--- src/rtl/ecc_sector_pkg.sv ---
// Shared definitions for the sector ECC engine: status codes, FSM states
// and the code-width helper used to size the ECC ports.
package ecc_sector_pkg;

    localparam logic [1:0] ST_CLEAN   = 2'b00;
    localparam logic [1:0] ST_CORR    = 2'b01;
    localparam logic [1:0] ST_UNCORR  = 2'b10;
    localparam logic [1:0] ST_ECCERR  = 2'b11;

    typedef enum logic [2:0] {
        S_IDLE   = 3'd0,
        S_DATA   = 3'd1,
        S_ECCIN  = 3'd2,
        S_FIN    = 3'd3,
        S_RESULT = 3'd4
    } state_t;

    // One odd/even pair per line-index bit and per column-index bit.
    function automatic int ecc_width(input int data_w, input int sector_words);
        return 2 * ($clog2(sector_words) + $clog2(data_w));
    endfunction

endpackage

--- src/rtl/ecc_parity_acc.sv ---
// Running parity accumulators for one sector: the column XOR of every
// accepted word and the odd/even line parities indexed by word number.
module ecc_parity_acc #(
    parameter  int DATA_W       = 32,
    parameter  int SECTOR_WORDS = 128,
    localparam int LW           = $clog2(SECTOR_WORDS)
) (
    input  logic              clk,
    input  logic              rst_n,
    input  logic              clr,
    input  logic              beat,
    input  logic [DATA_W-1:0] data,
    input  logic [LW-1:0]     word_idx,
    output logic [DATA_W-1:0] colacc,
    output logic [LW-1:0]     line_odd,
    output logic [LW-1:0]     line_even
);

    logic              wp_s;
    logic [LW-1:0]     line_odd_nxt_s;
    logic [LW-1:0]     line_even_nxt_s;

    function automatic logic word_parity(input logic [DATA_W-1:0] d);
        return ^d;
    endfunction

    // Fold the word parity into the odd or even slot of every index bit.
    always_comb begin
        wp_s            = word_parity(data);
        line_odd_nxt_s  = line_odd  ^ (word_idx  & {LW{wp_s}});
        line_even_nxt_s = line_even ^ (~word_idx & {LW{wp_s}});
    end

    // Accumulator registers: cleared on a new sector, updated per beat.
    always_ff @(posedge clk or negedge rst_n) begin
        if (!rst_n) begin
            colacc    <= '0;
            line_odd  <= '0;
            line_even <= '0;
        end else if (clr) begin
            colacc    <= '0;
            line_odd  <= '0;
            line_even <= '0;
        end else if (beat) begin
            colacc    <= colacc ^ data;
            line_odd  <= line_odd_nxt_s;
            line_even <= line_even_nxt_s;
        end
    end

endmodule

--- src/rtl/ecc_sector_engine.sv ---
// Single-engine NAND Hamming ECC over one sector: encode emits the code,
// decode compares against the stored code beat and locates a 1-bit error.
// Optional error statistics counters: define ECC_SECTOR_STATS_EN.
module ecc_sector_engine
    import ecc_sector_pkg::*;
#(
    parameter  int DATA_W       = 32,
    parameter  int SECTOR_WORDS = 128,
    localparam int CW           = $clog2(DATA_W),
    localparam int LW           = $clog2(SECTOR_WORDS),
    localparam int ECC_W        = ecc_width(DATA_W, SECTOR_WORDS)
) (
    input  logic              clk,
    input  logic              rst_n,
    input  logic              start,
    input  logic              mode,
    input  logic              abort,
    output logic              busy,
    input  logic              in_valid,
    output logic              in_ready,
    input  logic [DATA_W-1:0] in_data,
    output logic [ECC_W-1:0]  ecc_out,
    output logic              done,
    output logic [1:0]        status,
`ifdef ECC_SECTOR_STATS_EN
    input  logic              cnt_clr,
    output logic [15:0]       cnt_corr,
    output logic [15:0]       cnt_uncorr,
`endif
    output logic [LW-1:0]     err_word,
    output logic [CW-1:0]     err_bit
);

    localparam logic [LW-1:0] LAST_WORD = LW'(SECTOR_WORDS - 1);
    localparam logic [LW-1:0] ONE_WORD  = LW'(1);

    state_t            state_r;
    logic              mode_r;
    logic [LW-1:0]     word_r;
    logic [ECC_W-1:0]  stored_r;

    logic              beat_s;
    logic              acc_clr_s;
    logic              acc_beat_s;
    logic [DATA_W-1:0] colacc_s;
    logic [LW-1:0]     line_odd_s;
    logic [LW-1:0]     line_even_s;
    logic [CW-1:0]     col_odd_s;
    logic [CW-1:0]     col_even_s;
    logic [ECC_W-1:0]  ecc_s;
    logic [ECC_W-1:0]  syn_s;
    logic              pairs_ok_s;
    logic [1:0]        status_s;

    assign beat_s     = in_valid && in_ready;
    assign acc_clr_s  = (state_r == S_IDLE) && start && !abort;
    assign acc_beat_s = beat_s && (state_r == S_DATA);

    ecc_parity_acc #(
        .DATA_W       (DATA_W),
        .SECTOR_WORDS (SECTOR_WORDS)
    ) u_acc (
        .clk       (clk),
        .rst_n     (rst_n),
        .clr       (acc_clr_s),
        .beat      (acc_beat_s),
        .data      (in_data),
        .word_idx  (word_r),
        .colacc    (colacc_s),
        .line_odd  (line_odd_s),
        .line_even (line_even_s)
    );

    // Column parity: split the accumulated column XOR by each bit-index bit.
    always_comb begin
        col_odd_s  = '0;
        col_even_s = '0;
        for (int k = 0; k < CW; k++) begin
            for (int b = 0; b < DATA_W; b++) begin
                if (b[k]) begin
                    col_odd_s[k] = col_odd_s[k] ^ colacc_s[b];
                end else begin
                    col_even_s[k] = col_even_s[k] ^ colacc_s[b];
                end
            end
        end
    end

    assign ecc_s = {line_odd_s, line_even_s, col_odd_s, col_even_s};

    // A single data-bit error flips exactly one member of every odd/even pair.
    assign pairs_ok_s = (&(syn_s[ECC_W-1 -: LW] ^ syn_s[ECC_W-LW-1 -: LW]))
                      & (&(syn_s[2*CW-1 -: CW] ^ syn_s[CW-1:0]));

    // Syndrome classification; encode always reports clean.
    always_comb begin
        syn_s    = '0;
        status_s = ST_CLEAN;
        if (mode_r) begin
            syn_s = ecc_s ^ stored_r;
            if (syn_s == '0) begin
                status_s = ST_CLEAN;
            end else if (pairs_ok_s) begin
                status_s = ST_CORR;
            end else if ($onehot(syn_s)) begin
                status_s = ST_ECCERR;
            end else begin
                status_s = ST_UNCORR;
            end
        end else begin
            syn_s    = '0;
            status_s = ST_CLEAN;
        end
    end

    // Sector FSM with registered handshake and result outputs.
    always_ff @(posedge clk or negedge rst_n) begin
        if (!rst_n) begin
            state_r  <= S_IDLE;
            mode_r   <= 1'b0;
            word_r   <= '0;
            stored_r <= '0;
            busy     <= 1'b0;
            in_ready <= 1'b0;
            done     <= 1'b0;
            ecc_out  <= '0;
            status   <= ST_CLEAN;
            err_word <= '0;
            err_bit  <= '0;
        end else if (abort && (state_r != S_IDLE)) begin
            state_r  <= S_IDLE;
            busy     <= 1'b0;
            in_ready <= 1'b0;
            done     <= 1'b0;
            ecc_out  <= '0;
            status   <= ST_CLEAN;
            err_word <= '0;
            err_bit  <= '0;
        end else begin
            case (state_r)
                S_IDLE: begin
                    done <= 1'b0;
                    if (start && !abort) begin
                        state_r  <= S_DATA;
                        mode_r   <= mode;
                        word_r   <= '0;
                        stored_r <= '0;
                        busy     <= 1'b1;
                        in_ready <= 1'b1;
                        ecc_out  <= '0;
                        status   <= ST_CLEAN;
                        err_word <= '0;
                        err_bit  <= '0;
                    end
                end
                S_DATA: begin
                    if (beat_s) begin
                        word_r <= word_r + ONE_WORD;
                        if (word_r == LAST_WORD) begin
                            in_ready <= mode_r;
                            state_r  <= mode_r ? S_ECCIN : S_FIN;
                        end
                    end
                end
                S_ECCIN: begin
                    if (beat_s) begin
                        stored_r <= in_data[ECC_W-1:0];
                        in_ready <= 1'b0;
                        state_r  <= S_FIN;
                    end
                end
                S_FIN: begin
                    ecc_out  <= ecc_s;
                    status   <= status_s;
                    err_word <= (status_s == ST_CORR) ? syn_s[ECC_W-1 -: LW] : '0;
                    err_bit  <= (status_s == ST_CORR) ? syn_s[2*CW-1 -: CW] : '0;
                    done     <= 1'b1;
                    busy     <= 1'b0;
                    state_r  <= S_RESULT;
                end
                S_RESULT: begin
                    done    <= 1'b0;
                    state_r <= S_IDLE;
                end
                default: begin
                    state_r  <= S_IDLE;
                    busy     <= 1'b0;
                    in_ready <= 1'b0;
                    done     <= 1'b0;
                end
            endcase
        end
    end

`ifdef ECC_SECTOR_STATS_EN
    // Saturating error statistics, sampled on the done pulse; clear wins.
    always_ff @(posedge clk or negedge rst_n) begin
        if (!rst_n) begin
            cnt_corr   <= 16'd0;
            cnt_uncorr <= 16'd0;
        end else if (cnt_clr) begin
            cnt_corr   <= 16'd0;
            cnt_uncorr <= 16'd0;
        end else if (done) begin
            if (((status == ST_CORR) || (status == ST_ECCERR)) && (cnt_corr != 16'hFFFF)) begin
                cnt_corr <= cnt_corr + 16'd1;
            end
            if ((status == ST_UNCORR) && (cnt_uncorr != 16'hFFFF)) begin
                cnt_uncorr <= cnt_uncorr + 16'd1;
            end
        end
    end
`endif

endmodule
--- config.mk ---
export PLATFORM = ihp-sg13g2
export DESIGN_NAME = ecc_sector_engine
export DESIGN_NICKNAME = d
export VERILOG_FILES = /design/src/rtl/ecc_sector_pkg.sv /design/src/rtl/ecc_parity_acc.sv /design/src/rtl/ecc_sector_engine.sv
export SDC_FILE = /design/constraint.sdc
export NUM_CORES = 1
export LEC_CHECK = 0
export BUFFER_PORTS_ARGS = -buffer_cell sg13g2_buf_2
export CORE_UTILIZATION = 60
export CTS_CLUSTER_DIAMETER = 80
export CTS_CLUSTER_SIZE = 8
export DETAILED_ROUTE_END_ITERATION = 6
export MAX_ROUTING_LAYER = Metal4
export PLACE_DENSITY = 0.82
export SYNTH_ARGS = -nofsm -noshare
export SYNTH_HDL_FRONTEND = slang
export SYNTH_SLANG_ARGS = --single-unit
--- constraint.sdc ---
create_clock -name clk -period 5.65 [get_ports clk]
set_input_delay 1.13 -clock clk [delete_from_list [all_inputs] [get_ports clk]]
set_output_delay 1.13 -clock clk [all_outputs]
set_load 0.005 [all_outputs]
--- ihp-sg13g2_excerpts/config.mk ---
# Excerpt of ihp-sg13g2/config.mk
# The design's config.mk overrides what is set with ?=.
export DONT_USE_CELLS += \
sg13g2_lgcp_1 \
sg13g2_sighold \
sg13g2_slgcp_1 \
sg13g2_dfrbp_2
export MIN_ROUTING_LAYER    ?= Metal2
export MAX_ROUTING_LAYER    ?= Metal5
--- ihp-sg13g2_excerpts/tech.lef ---
# Excerpt of ihp-sg13g2/lef/sg13g2_tech.lef
LAYER Metal1
  TYPE ROUTING ;
  DIRECTION HORIZONTAL ;
  PITCH 0.42 ;
  WIDTH 0.16 ;
END Metal1
LAYER Metal2
  TYPE ROUTING ;
  DIRECTION VERTICAL ;
  PITCH 0.48 ;
  WIDTH 0.20 ;
END Metal2
LAYER Metal3
  TYPE ROUTING ;
  DIRECTION HORIZONTAL ;
  PITCH 0.42 ;
  WIDTH 0.20 ;
END Metal3
LAYER Metal4
  TYPE ROUTING ;
  DIRECTION VERTICAL ;
  PITCH 0.48 ;
  WIDTH 0.20 ;
END Metal4
LAYER Metal5
  TYPE ROUTING ;
  DIRECTION HORIZONTAL ;
  PITCH 0.42 ;
  WIDTH 0.20 ;
END Metal5
# Excerpt of ihp-sg13g2/lef/sg13g2_stdcell.lef
SITE CoreSite
  CLASS CORE ;
  SIZE 0.48 BY 3.78 ;
END CoreSite
--- ihp-sg13g2_excerpts/setRC.tcl ---
# Excerpt of ihp-sg13g2/setRC.tcl
# Resistance in kohm and capacitance in pF, per um of wire. Final timing uses extracted values instead.
set_layer_rc -layer Metal2 -resistance 2.53519E-03 -capacitance 1.69121E-04
set_layer_rc -layer Metal3 -resistance 1.54329E-03 -capacitance 1.82832E-04
set_layer_rc -layer Metal4 -resistance 6.31424E-04 -capacitance 1.66454E-04
set_layer_rc -layer Metal5 -resistance 6.84051E-04 -capacitance 8.57431E-05
set_wire_rc -signal -resistance 2.07259E-03 -capacitance 1.73072E-04
set_wire_rc -clock -resistance 2.48603E-03 -capacitance 1.44812E-04
--- ihp-sg13g2_excerpts/cells.lib ---
/* An excerpt, not the whole library; the values are those that the flow read. Cells: for some kinds
   of gate, the type with the most total area after synthesis of the first run. It also covers part
   of the worst setup path after layout of the first run. Delay tables are given for some arcs of
   that path, cut to the rows and columns near its slews and loads. Of an arc's conditions, only
   those that set its delay on the path are kept. Further tables are examples, with their first few
   index points only. Everything else is left out. */
/* ihp-sg13g2/lib/sg13g2_stdcell_typ_1p20V_25C.lib */
library (sg13g2_stdcell_typ_1p20V_25C) {
  delay_model : table_lookup;
  capacitive_load_unit (1,pf);
  leakage_power_unit : "1pW";
  time_unit : "1ns";
  voltage_unit : "1V";
  input_threshold_pct_fall : 50;
  input_threshold_pct_rise : 50;
  nom_temperature : 25;
  nom_voltage : 1.2;
  output_threshold_pct_fall : 50;
  output_threshold_pct_rise : 50;
  slew_lower_threshold_pct_fall : 20;
  slew_lower_threshold_pct_rise : 20;
  slew_upper_threshold_pct_fall : 80;
  slew_upper_threshold_pct_rise : 80;
  operating_conditions (sg13g2_stdcell_typ_1p20V_25C) {
    process : 1;
    temperature : 25;
    voltage : 1.2;
  }
  power_lut_template (POWER_7x7ds1) {
    variable_1 : input_transition_time;
    variable_2 : total_output_net_capacitance;
  }
  lu_table_template (TIMING_DELAY_7x7ds1) {
    variable_1 : input_net_transition;
    variable_2 : total_output_net_capacitance;
  }
  power_lut_template (passive_POWER_7x1ds1) {
    variable_1 : input_transition_time;
  }
  cell (sg13g2_a21oi_1) {
    area : 9.072;
    pin (Y) {
      direction : "output";
      function : "!((A1*A2)+B1)";
      timing () {
        related_pin : "B1";
        timing_sense : negative_unate;
        timing_type : combinational;
        when : "(A1 * !A2)";
        cell_rise (TIMING_DELAY_7x7ds1) {
          index_1 ("0.0186, 0.0966");
          index_2 ("0.001, 0.0234");
          values ( \
            "0.0442518, 0.177882", \
            "0.0714742, 0.213119" \
          );
        }
      }
    }
    pin (A1) {
      direction : "input";
      capacitance : 0.00301392;
    }
    pin (A2) {
      direction : "input";
      capacitance : 0.00304949;
    }
    pin (B1) {
      direction : "input";
      capacitance : 0.00287829;
    }
  }
  cell (sg13g2_buf_2) {
    area : 9.072;
    pin (X) {
      direction : "output";
      function : "A";
      timing () {
        related_pin : "A";
        timing_sense : positive_unate;
        timing_type : combinational;
        cell_fall (TIMING_DELAY_7x7ds1) {
          index_1 ("0.0186, 0.0966");
          index_2 ("0.001, 0.0468");
          values ( \
            "0.0610477, 0.122568", \
            "0.0973287, 0.160149" \
          );
        }
      }
    }
    pin (A) {
      direction : "input";
      capacitance : 0.00261926;
    }
  }
  cell (sg13g2_dfrbpq_1) {
    area : 48.9888;
    cell_leakage_power : 510.516;
    pin (Q) {
      direction : "output";
      function : "IQ";
    }
    pin (CLK) {
      direction : "input";
      capacitance : 0.00276968;
      internal_power () {
        rise_power (passive_POWER_7x1ds1) {
          index_1 ("0.0186, 0.0966, 0.174");
          values ( \
            "0.0110468, 0.0106605, 0.0106869" \
          );
        }
      }
    }
    pin (D) {
      direction : "input";
      capacitance : 0.00141962;
    }
    pin (RESET_B) {
      direction : "input";
      capacitance : 0.00508666;
    }
    ff (IQ,IQN) {
      clear : "RESET_B'";
      clocked_on : "CLK";
      next_state : "D";
    }
  }
  cell (sg13g2_inv_1) {
    area : 5.4432;
    pin (Y) {
      direction : "output";
      function : "!(A)";
      timing () {
        related_pin : "A";
        timing_sense : negative_unate;
        timing_type : combinational;
        cell_rise (TIMING_DELAY_7x7ds1) {
          index_1 ("0.0186, 0.0966, 0.174, 0.3294, 0.6408");
          index_2 ("0.001, 0.0234");
          values ( \
            "0.0205647, 0.0848969", \
            "0.0398334, 0.127379", \
            "0.0494593, 0.16103", \
            "0.06145, 0.213087", \
            "0.0755205, 0.288689" \
          );
        }
      }
    }
    pin (A) {
      direction : "input";
      capacitance : 0.00286745;
    }
  }
  cell (sg13g2_nand2_1) {
    area : 7.2576;
    cell_leakage_power : 81.2456;
    pin (Y) {
      direction : "output";
      function : "!(A*B)";
    }
    pin (A) {
      direction : "input";
      capacitance : 0.00288593;
    }
    pin (B) {
      direction : "input";
      capacitance : 0.00297812;
    }
  }
  cell (sg13g2_nand4_1) {
    area : 10.8864;
    pin (Y) {
      direction : "output";
      function : "!(A*B*C*D)";
      timing () {
        related_pin : "D";
        timing_sense : negative_unate;
        timing_type : combinational;
        cell_fall (TIMING_DELAY_7x7ds1) {
          index_1 ("0.0186, 0.0966, 0.174, 0.3294");
          index_2 ("0.001, 0.0234, 0.039, 0.0648");
          values ( \
            "0.0829563, 0.26089, 0.383439, 0.585524", \
            "0.108794, 0.289985, 0.412895, 0.615797", \
            "0.1265, 0.313436, 0.436884, 0.639755", \
            "0.15249, 0.354015, 0.480567, 0.684932" \
          );
        }
      }
    }
    pin (A) {
      direction : "input";
      capacitance : 0.00287103;
    }
    pin (B) {
      direction : "input";
      capacitance : 0.00301034;
    }
    pin (C) {
      direction : "input";
      capacitance : 0.00302907;
    }
    pin (D) {
      direction : "input";
      capacitance : 0.00299934;
    }
  }
  cell (sg13g2_nor2_1) {
    area : 7.2576;
    cell_leakage_power : 82.9235;
    pin (Y) {
      direction : "output";
      function : "!(A+B)";
    }
    pin (A) {
      direction : "input";
      capacitance : 0.00304068;
    }
    pin (B) {
      direction : "input";
      capacitance : 0.00291906;
    }
  }
  cell (sg13g2_nor4_1) {
    area : 10.8864;
    pin (Y) {
      direction : "output";
      function : "!(A+B+C+D)";
      timing () {
        related_pin : "B";
        timing_sense : negative_unate;
        timing_type : combinational;
        cell_rise (TIMING_DELAY_7x7ds1) {
          index_1 ("0.0186, 0.0966");
          index_2 ("0.001, 0.0234");
          values ( \
            "0.110973, 0.377816", \
            "0.136035, 0.404107" \
          );
        }
      }
    }
    pin (A) {
      direction : "input";
      capacitance : 0.00298675;
    }
    pin (B) {
      direction : "input";
      capacitance : 0.003003;
    }
    pin (C) {
      direction : "input";
      capacitance : 0.00297233;
    }
    pin (D) {
      direction : "input";
      capacitance : 0.00283259;
    }
  }
  cell (sg13g2_o21ai_1) {
    area : 9.072;
    cell_leakage_power : 126.64;
    pin (Y) {
      direction : "output";
      function : "!((A1+A2)*B1)";
      timing () {
        related_pin : "B1";
        timing_sense : negative_unate;
        timing_type : combinational;
        when : "(!A1 * A2)";
        cell_fall (TIMING_DELAY_7x7ds1) {
          index_1 ("0.0186, 0.0966, 0.174");
          index_2 ("0.001, 0.0234, 0.039");
          values ( \
            "0.0305325, 0.125421, 0.189685", \
            "0.0513187, 0.164905, 0.230136", \
            "0.0623565, 0.198658, 0.268314" \
          );
        }
      }
    }
    pin (A1) {
      direction : "input";
      capacitance : 0.00337155;
    }
    pin (A2) {
      direction : "input";
      capacitance : 0.0033406;
    }
    pin (B1) {
      direction : "input";
      capacitance : 0.00320963;
    }
  }
  cell (sg13g2_xnor2_1) {
    area : 14.5152;
    cell_leakage_power : 194.767;
    pin (Y) {
      direction : "output";
      function : "!(A^B)";
      internal_power () {
        related_pin : "B";
        rise_power (POWER_7x7ds1) {
          index_1 ("0.0186, 0.0966, 0.174");
          index_2 ("0.001, 0.0234, 0.039");
          values ( \
            "0.00795466, 0.0079216, 0.00774113", \
            "0.00761747, 0.00777512, 0.00773681", \
            "0.00762305, 0.00778906, 0.00773407" \
          );
        }
      }
    }
    pin (A) {
      direction : "input";
      capacitance : 0.00562179;
    }
    pin (B) {
      direction : "input";
      capacitance : 0.00508831;
    }
  }
}
Use of the excerpt's cells after synthesis of the first run
cells by type
  cell                           count  area (um2)
  dfrbpq_1                       122    5976.6
  xnor2_1                        141    2046.6
  nand2_1                        142    1030.6
  o21ai_1                        74     671.3
  nor2_1                         71     515.3
  inv_1                          30     163.3
  a21oi_1                        12     108.9
  nor4_1                         9      98.0
  nand4_1                        5      54.4
  buf_2                          1      9.1
  types not in the excerpt (16)  169    1966.2
  total                          776    12640.3

Slew, load and delay along the final worst setup path of the first run
Extracted parasitics: loads include the wires, and delays are computed at the effective capacitance, not at the whole load.

launch
  kind = input port to flip-flop
  arrival at the input port = 1.1300 ns

arcs
  cell     arc    transitions  input wire delay (ns)  slew at the input (ns)  fanout  load capacitance (pF)  cell delay (ns)
  buf_2    A->X   fall->fall   0.0000                 0.0001                  5       0.0268                 0.0866
  inv_1    A->Y   fall->rise   0.0003                 0.0522                  5       0.0190                 0.0885
  nand4_1  D->Y   rise->fall   0.0001                 0.0883                  4       0.0289                 0.3298
  inv_1    A->Y   fall->rise   0.0008                 0.3417                  5       0.0223                 0.2083
  nand2_1  B->Y   rise->fall   0.0002                 0.1811                  3       0.0141                 0.1470
  nor4_1   A->Y   fall->rise   0.0001                 0.1128                  1       0.0041                 0.1823
  o21ai_1  B1->Y  rise->fall   0.0000                 0.1378                  1       0.0046                 0.0776
  nor4_1   B->Y   fall->rise   0.0000                 0.0764                  1       0.0055                 0.1832
  nand4_1  D->Y   rise->fall   0.0001                 0.1559                  1       0.0039                 0.1463
  a21oi_1  B1->Y  fall->rise   0.0000                 0.0943                  1       0.0061                 0.1029
  o21ai_1  B1->Y  rise->fall   0.0001                 0.0852                  1       0.0048                 0.0671
  o21ai_1  A2->Y  fall->rise   0.0000                 0.0500                  1       0.0034                 0.0874

end of the path
  arrival time = 2.8390 ns
  data required time = 5.8852 ns
  slack = 3.0462 ns

==> results of run 1 <==
[cells in the mapped netlist, types with 4 or more instances]
cell type and n:
a21oi_1 12, a221oi_1 4, a22oi_1 17, and2_1 12, buf_1 38, dfrbpq_1 122
inv_1 30, mux2_1 7, nand2_1 142, nand3_1 7, nand4_1 5, nor2_1 71
nor3_1 6, nor4_1 9, o21ai_1 74, xnor2_1 141, xor2_1 61
[flip-flops by register name, indices dropped and copies added, names as in the netlist]
register,cells
word_r,7
u_acc.line_even,7
busy,1
in_ready,1
state_r,3
u_acc.colacc,32
u_acc.line_odd,7
err_bit,5
stored_r,24
mode_r,1
done,1
status,2
err_word,7
ecc_out,24
[worst max-delay path: stages]
cell and delay [ns]:
buf_2 0.09, inv_1 0.09, nand4_1 0.33, inv_1 0.21
nand2_1 0.15, nor4_1 0.18, o21ai_1 0.08, nor4_1 0.18
nand4_1 0.15, a21oi_1 0.10, o21ai_1 0.07, o21ai_1 0.09
[logic make-up (layout without fill, tap and decap cells)]
kind of cell | after synthesis | in the layout | synth area share (%)
and+or+nand+nor | 266 | 266 | 16.6
xor gates and xnor gates | 202 | 202 | 23.2
DFF | 122 | 122 | 47.3
AOI/OAI and AO/OA | 110 | 110 | 8.39
buffers and inverters | 69 | 216 | 3.55
muxes | 7 | 7 | 1.00
[per-stage QoR]
stage | hold WS, ns | setup WS [ns] | cell area [um^2] | util (%)
finish | 0.279 | 3.05 | 15000 | 72.2
global route | 0.302 | 2.90 | 15000 | 72.2
CTS | 0.284 | 3.07 | 15000 | 72.2
detailed placement | 0.277 | 2.70 | 13400 | 64.8
global placement | 0.272 | 2.78 | 13400 | 64.8
floorplan | 0.270 | 3.12 | 12600 | -
[final cells by class]
class / count / area [um^2]
clock inverters: 6 / 32.7
clock buffers: 49 / 1500
inverters: 30 / 163
flip-flops and latches: 122 / 5980
multi-input cells: 585 / 6220
fillers: 885 / 5770
repair buffers: 131 / 1090
[metal layers]
metal   GRT usage (%)  routed length (um)  share of wire, %
Metal3           14.6               10100                41
Metal4          0.672                1010               4.1
Metal5              -                   0                 0
Metal2           27.5               13500                55
[final timing paths]
check	from	to	slack [ns]	cells past startpoint
setup / recovery	abort	status[0]	3.05	12
hold / removal	err_bit[0]	err_bit[0]	0.28	2
setup reg to reg	u_acc.colacc[28]	status[0]	3.20	11
hold reg to reg	err_bit[0]	err_bit[0]	0.28	2
max in group asynchronous	rst_n	err_word[0]	3.70	5
min in group asynchronous	rst_n	u_acc.colacc[18]	0.97	1
==> impl_metrics.py, run 1 <==
metrics = {
    "clocking": {
        "cts_setup_buffers": 0,
        "skew_pair_late_insertion_delay_ns": 0.37,
        "htree_levels": 5,
        "ctsResizeCount": 0,
        "tritoncts": "built",
        "tritoncts.num_buffers": 49,
        "cts_sinks": 122,
        "hold_buffers_post_cts": 0,
        "worst_setup_hold_path_clk_slew_ns": 0.02,
        "cts-root-to-sink-buffers": 3,
        "root_buffer": "buf_8",
    },
    "timing": {
        "rsz0062_at_grt": "false",
        "layout_worst_path_cycle_share_pct": 46.1,
        "fin_hold_viols": 0,
        "finalSetupViolCount": 0,
        "timing.final.crit_period_ns": 2.60,
        "clock-skew-final_ns": 0.0129,
        "slew_headroom_pct": 80.9,
        "fmaxAchievable_ghz": 0.384,
        "timing_worst_slew_pin_value_ns": 0.480,
        "max_fanout_violation_count": 1,
        "final-max-slew-violation-count": 0,
        "setup_tns_ns": 0,
    },
    "placement": {
        "place.detailed.instances": 868,
        "gp_congestion": 0.648,
        "place.detailed.hpwl_mm": 18.6,
        "place.port_buffers": 78,
    },
    "global_route": {
        "grt_pass1_wl_mm": 39.1,
        "grt_use_total_pct": 14.3,
        "grt_antenna_before_repair": 0,
        "grt_pass1_vias": 5775,
        "gr-total-overflow": 0,
        "grt_start_max_net_pins": 17,
    },
    "setup_path": {
        "critical_path.max_fanout": 5,
        "critPathKind": "in2reg",
        "endpoint_kind": "flop",
        "worst_ep_arrival_time_ns": 2.84,
        "setup.worst_path.start_class": "input pin",
        "required_ns": 5.89,
    },
    "final_layout": {
        "diodes": 0,
        "layout.cells.most_common_list": "nand2_1, xnor2_1, dfrbpq_1",
        "drive_gt1_share_pct": 14.0,
        "mostFrequentLayoutCell": "nand2_1",
        "final_cell_count_no_fill": 923,
        "syn_to_final_growth_pct": 18.5,
        "finish.net_count": 957,
    },
    "logic_synthesis": {
        "number_of_standard_cells_after_synthesis": 776,
        "top_cells_by_area_synth": "dfrbpq_1, xnor2_1, nand2_1",
        "netlist.top_cell.by_area": "dfrbpq_1",
        "synth-seq-cells": 122,
        "synthesis.area_um2": 12600,
        "postSynthNetCount": 814,
        "proportion_of_synthesized_chip_area_in_sequential_cells_pct": 47.3,
        "netlist.area_leader.share_pct": 47.3,
        "synth_top_flop_cell": "dfrbpq_1",
        "syn-mean-instance-area_um2": 16.3,
        "ys_types": 26,
        "ys.warnings.count": 1,
    },
    "run_status": {
        "outcome": "complete, but fails checks",
        "violations": "max-fanout violations",
    },
    "detailed_routing": {
        "drt.antenna.violating_nets": 0,
        "dr.first_iter.drc_count": 338,
        "post_drt_via_cell_ratio": 6.16,
        "drt_drc_violations_left": 0,
        "drt_pre_antenna_iters": 4,
        "route.detailed.wl_per_inst_um": 26.6,
        "drt-total-wl_mm": 24.6,
        "detailroute.via_count": 5688,
    },
    "floorplan": {
        "top_level_ports": 79,
        "die_h_um": 180,
        "number_of_placement_rows": 38,
        "full_die_area_um2": 32500,
        "core_region_area_um2": 20800,
        "initial_utilization_pct": 60.9,
        "die-width_um": 180,
        "tap-cell-count": 0,
    },
    "min_path": {
        "worstHoldPathType": "reg2reg",
    },
    "run": {
        "number_of_max_cap_violations": 0,
    },
}
Power of run 1 is not shown: default switching activity piles up to over one toggle a cycle in this logic, so the estimate is an artifact.
==> inputs of run 2 (changes only) <==
CORE_UTILIZATION = 54   (was 60)
PLACE_DENSITY = 0.78   (was 0.82)
clock period = 2.33 ns   (was 5.65 ns; I/O delays follow)
==> run 2 against run 1 <==
Net effect: the run still ends with max-fanout violations unresolved; register-to-register slack got worse by 3.2 ns; first-iteration DRC count rose by 24%; clock-buffer cell count did not move; worst hold slack got worse by 0.0010 ns; core utilization fell by 6.6 points; global-route usage fell by 1.2 points; non-clock buffer count rose by 16; final cell count rose by 1.7%; design area rose by 1.1%; sequential cell count did not move; via count fell by 0.67%.
==> impl_metrics.py, run 2 (synthesis gave the netlist of run 1 again) <==
metrics = {
    "run_status": {
        "outcome": "complete, but fails checks",
        "violations": "max-fanout violations",
    },
    "setup_path": {
        "worst_ep_arrival_time_ns": 2.53,
        "required_ns": 2.56,
        "critPathKind": "reg2reg",
        "path_common_cell": "xnor2_1",
        "setup.worst_path.start_class": "flop",
        "timing.critical_path.cells": "xor2_1, xnor2_1, xnor2_1, xnor2_1, xnor2_1, xnor2_1, mux2_1, nor4_1, nor4_2, xnor2_1, o21ai_1",
        "endpoint_kind": "flop",
        "critPathBufInv": 0,
        "path_delay_family": "XOR/XNOR gates",
        "crit_path_max_incr_delay_ns": 0.29,
        "cp_slowest_cell": "xnor2_1",
        "critical_path.max_fanout": 5,
    },
    "clocking": {
        "skew_pair_late_insertion_delay_ns": 0.37,
        "ctsResizeCount": 0,
        "cts-root-to-sink-buffers": 3,
        "tritoncts.num_buffers": 49,
        "cts_setup_buffers": 0,
        "worst_setup_hold_path_clk_slew_ns": 0.02,
        "root_buffer": "buf_8",
        "hold_buffers_post_cts": 0,
        "cts_sinks": 122,
        "tritoncts": "built",
        "htree_levels": 5,
    },
    "global_route": {
        "grt_use_total_pct": 13.0,
        "gr-total-overflow": 0,
        "grt_start_max_net_pins": 17,
        "grt_pass1_wl_mm": 38.6,
        "grt_antenna_before_repair": 0,
        "grt_pass1_vias": 5842,
    },
    "floorplan": {
        "core_region_area_um2": 23100,
        "die_h_um": 188,
        "top_level_ports": 79,
        "tap-cell-count": 0,
        "initial_utilization_pct": 54.8,
        "die-width_um": 188,
        "number_of_placement_rows": 40,
        "full_die_area_um2": 35300,
    },
    "timing": {
        "rsz0062_at_grt": "true",
        "timing_worst_slew_pin_value_ns": 0.398,
        "fin_hold_viols": 0,
        "finalSetupViolCount": 0,
        "slew_headroom_pct": 84.1,
        "layout_worst_path_cycle_share_pct": 98.4,
        "final-max-slew-violation-count": 0,
        "timing.final.crit_period_ns": 2.29,
        "fin_ws_ns": 0.0367,
        "setup_tns_ns": 0,
        "hold-worst-slack_ns": 0.278,
        "max_fanout_violation_count": 1,
        "clock-skew-final_ns": 0.00493,
        "fmaxAchievable_ghz": 0.436,
    },
    "min_path": {
        "worstHoldPathType": "reg2reg",
    },
    "detailed_routing": {
        "drt_drc_violations_left": 0,
        "routed_length_on_metal4_um": 736,
        "post_drt_via_cell_ratio": 6.02,
        "detailroute.via_count": 5650,
        "drt-total-wl_mm": 24.2,
        "metal2_length_mm": 13.1,
        "drt.antenna.violating_nets": 0,
        "dr.first_iter.drc_count": 419,
        "drt_pre_antenna_iters": 4,
        "routed-wl-metal3_mm": 10.3,
        "route.detailed.wl_per_inst_um": 25.7,
    },
    "final_layout": {
        "largest_register_ffs": 32,
        "layout.cells.most_common_list": "nand2_1, xnor2_1, dfrbpq_1",
        "syn_to_final_growth_pct": 19.8,
        "largest_register": "u_acc.colacc",
        "largest_registers": "u_acc.colacc x32, ecc_out x24, stored_r x24",
        "fillers": 1109,
        "mostFrequentLayoutCell": "nand2_1",
        "diodes": 0,
        "drive_gt1_share_pct": 14.7,
        "utilization_pct": 65.6,
        "finish.net_count": 973,
    },
    "placement": {
        "gp_congestion": 0.615,
        "dp_worst_setup_slack_ns": 0.0432,
        "place.detailed.hpwl_mm": 18.4,
        "place.port_buffers": 78,
    },
    "run": {
        "number_of_max_cap_violations": 0,
    },
}
==> run 2: cell types whose count changed in the layout (fill, tap and decap cells not counted) <==
cell	delta
buf_1	+7
buf_2	+6
buf_8	+1
buf_4	+2
==> run 2: layout make-up <==
cell class              count  area, um^2  area share (%)
clock inverters             6        32.7           0.216
flip-flops and latches    122        5980            39.5
clock buffers              49        1500            9.93
inverters                  30         163            1.08
repair buffers            147        1250            8.26
multi-input cells         585        6220            41.0
==> run 2: worst paths after layout <==
kind	cells after the start	slack, ns	endpoint	start
max reg2reg	11	0.04	status[0]	u_acc.colacc[17]
max in group asynchronous	4	1.29	u_acc.colacc[30]	rst_n
min in group asynchronous	1	0.32	ecc_out[21]	rst_n
min reg2reg	2	0.28	ecc_out[8]	ecc_out[8]
max	11	0.04	status[0]	u_acc.colacc[17]
min	2	0.28	ecc_out[8]	ecc_out[8]
==> run 2: routing by layer <==
layer | vias up | global-route usage, % | share of wire (%)
Metal1 | 2934 | - | -
Metal2 | 2610 | 24.6 | 54
Metal3 | 106 | 14.1 | 43
Metal4 | 0 | 0.189 | 3.0
Metal5 | - | - | 0
==> run 2: through the flow <==
stage	cells	cell area, um^2
2_1_floorplan	776	12600
3_3_place_gp	882	13600
3_5_place_dp	882	13600
4_1_cts	937	15100
5_1_grt	939	15100
6_report	939	15100
==> run 2: worst register-to-register path, stage by stage, from the launching register on <==
cell	delay (ns)
dfrbpq_1	0.23
xor2_1	0.16
xnor2_1	0.14
xnor2_1	0.18
xnor2_1	0.21
xnor2_1	0.19
xnor2_1	0.29
mux2_1	0.26
nor4_1	0.20
nor4_2	0.09
xnor2_1	0.11
o21ai_1	0.11
Power of run 2 is left out for the same reason.
==> inputs of run 3 (changes only) <==
RECOVER_POWER = 50   (was default)
==> run 3 against run 2 <==
Net effect: the run still ends with max-fanout violations unresolved; critical path depth did not move; clock skew barely moved; final cell count did not move; via count barely moved; core utilization fell by 0.15 points; register-to-register slack got worse by 0.03 ns; sequential cell count did not move; maximum frequency fell by 1.1%; routed wire length fell by 0.30%; setup slack got worse by 0.026 ns; non-clock buffer count did not move.
==> impl_metrics.py, run 3 (synthesis gave the netlist of run 1 again) <==
metrics = {
    "global_route": {
        "gr-total-overflow": 0,
        "grt_antenna_before_repair": 0,
        "grt_use_total_pct": 13.0,
        "grt_start_max_net_pins": 17,
        "grt_pass1_vias": 5842,
        "grt_pass1_wl_mm": 38.6,
    },
    "run": {
        "number_of_max_cap_violations": 0,
    },
    "detailed_routing": {
        "route.detailed.wl_per_inst_um": 25.6,
        "drt.antenna.violating_nets": 0,
        "dr.first_iter.drc_count": 436,
        "drt_pre_antenna_iters": 4,
        "drt-total-wl_mm": 24.1,
        "post_drt_via_cell_ratio": 6.02,
        "drt_drc_violations_left": 0,
        "detailroute.via_count": 5651,
    },
    "timing": {
        "hold-worst-slack_ns": 0.278,
        "timing_worst_slew_pin_value_ns": 0.389,
        "rsz0062_at_grt": "true",
        "max_fanout_violation_count": 1,
        "slew_headroom_pct": 84.5,
        "timing.final.crit_period_ns": 2.32,
        "fin_hold_viols": 0,
        "layout_worst_path_cycle_share_pct": 99.5,
        "clock-skew-final_ns": 0.00455,
        "finalSetupViolCount": 0,
        "fmaxAchievable_ghz": 0.431,
        "final-max-slew-violation-count": 0,
    },
    "run_status": {
        "outcome": "complete, but fails checks",
        "violations": "max-fanout violations",
    },
    "final_layout": {
        "drive_gt1_share_pct": 12.7,
        "syn_to_final_growth_pct": 19.5,
        "mostFrequentLayoutCell": "nand2_1",
        "fillers": 1116,
        "layout.cells.most_common_list": "nand2_1, xnor2_1, dfrbpq_1",
        "largest_register_ffs": 32,
        "diodes": 0,
        "largest_register": "u_acc.colacc",
        "largest_registers": "u_acc.colacc x32, ecc_out x24, stored_r x24",
        "finish.net_count": 973,
    },
    "clocking": {
        "cts_sinks": 122,
        "hold_buffers_post_cts": 0,
        "worst_setup_hold_path_clk_slew_ns": 0.02,
        "root_buffer": "buf_8",
        "tritoncts": "built",
        "cts-root-to-sink-buffers": 3,
        "skew_pair_late_insertion_delay_ns": 0.37,
        "ctsResizeCount": 0,
        "tritoncts.num_buffers": 49,
        "htree_levels": 5,
    },
    "setup_path": {
        "cp-startpoint": "u_acc.colacc[17]",
        "critPathKind": "reg2reg",
        "critical_path.max_fanout": 5,
        "worst_reg2reg_path_depth": 11,
        "required_ns": 2.57,
        "timing.critical_path.to": "status[0]",
        "worst_ep_arrival_time_ns": 2.55,
        "regToRegSetupSlack_ns": 0.01,
        "setup.worst_path.start_class": "flop",
        "r2r-start": "u_acc.colacc[17]",
        "reg2reg_to": "status[0]",
        "endpoint_kind": "flop",
    },
    "floorplan": {
        "full_die_area_um2": 35300,
        "die-width_um": 188,
        "top_level_ports": 79,
        "initial_utilization_pct": 54.8,
        "number_of_placement_rows": 40,
        "core_region_area_um2": 23100,
        "die_h_um": 188,
        "tap-cell-count": 0,
    },
    "min_path": {
        "worstHoldPathType": "reg2reg",
    },
    "placement": {
        "place.detailed.hpwl_mm": 18.4,
        "gp_congestion": 0.615,
        "place.port_buffers": 78,
    },
}
==> run 3: cell types whose count changed in the layout (fill, tap and decap cells not counted) <==
| cell | delta |
|---|---|
| buf_1 | +19 |
| buf_2 | -19 |
==> run 3: timing repair <==
action | 4_1_cts | 5_1_grt
setup buffers | 0 | 2
endpoints found under the hold margin | 0 | 0
setup endpoints to repair | 0 | 13
==> run 3: layout make-up <==
class	count	area [um^2]	share of cell area, %
Timing Repair Buffer	147	1220	8.05
Inverter	30	163	1.08
Sequential cell	122	5980	39.6
Clock inverter	6	32.7	0.216
Clock buffer	49	1500	9.96
Multi-Input combinational cell	585	6220	41.1
==> run 3: worst min-delay path by stage <==
stage                 start           end  slack (ns)  depth (start not counted)
5_1_grt                mode        mode_r        0.27                          2
6_report         ecc_out[8]    ecc_out[8]        0.28                          2
3_3_place_gp     ecc_out[5]    ecc_out[5]        0.27                          2
4_1_cts          in_data[1]   stored_r[1]        0.27                          3
2_1_floorplan  stored_r[11]  stored_r[11]        0.27                          2
3_5_place_dp    err_word[5]   err_word[5]        0.28                          2
==> run 3: per-layer routing <==
metal | up-vias | wire [um] | track usage, %
Metal5 | - | 0 | -
Metal4 | 0 | 700 | 0.189
Metal3 | 113 | 10200 | 14.1
Metal2 | 2604 | 13200 | 24.6
Metal1 | 2934 | - | -
==> run 3: critical path: stages, from the launching register on <==
cell and delay, ns:
dfrbpq_1 0.23, xor2_1 0.18, xnor2_1 0.14, xnor2_1 0.18, xnor2_1 0.21, xnor2_1 0.19, xnor2_1 0.29, mux2_1 0.26
nor4_1 0.19, nor4_2 0.09, xnor2_1 0.11, o21ai_1 0.11
==> run 3: metrics by stage <==
step                setup WS [ns]  cells  utilization [%]  instance area, um^2  TNS, ns
floorplan                   0.341    776                -                12600        0
global placement            0.153    882             58.8                13600        0
detailed placement         0.0432    882             58.8                13600        0
CTS                        0.0231    937             65.5                15100        0
global route               -0.157    939             65.5                15100   -0.168
finish                     0.0111    939             65.5                15100        0
Power of run 3 is left out for the same reason.
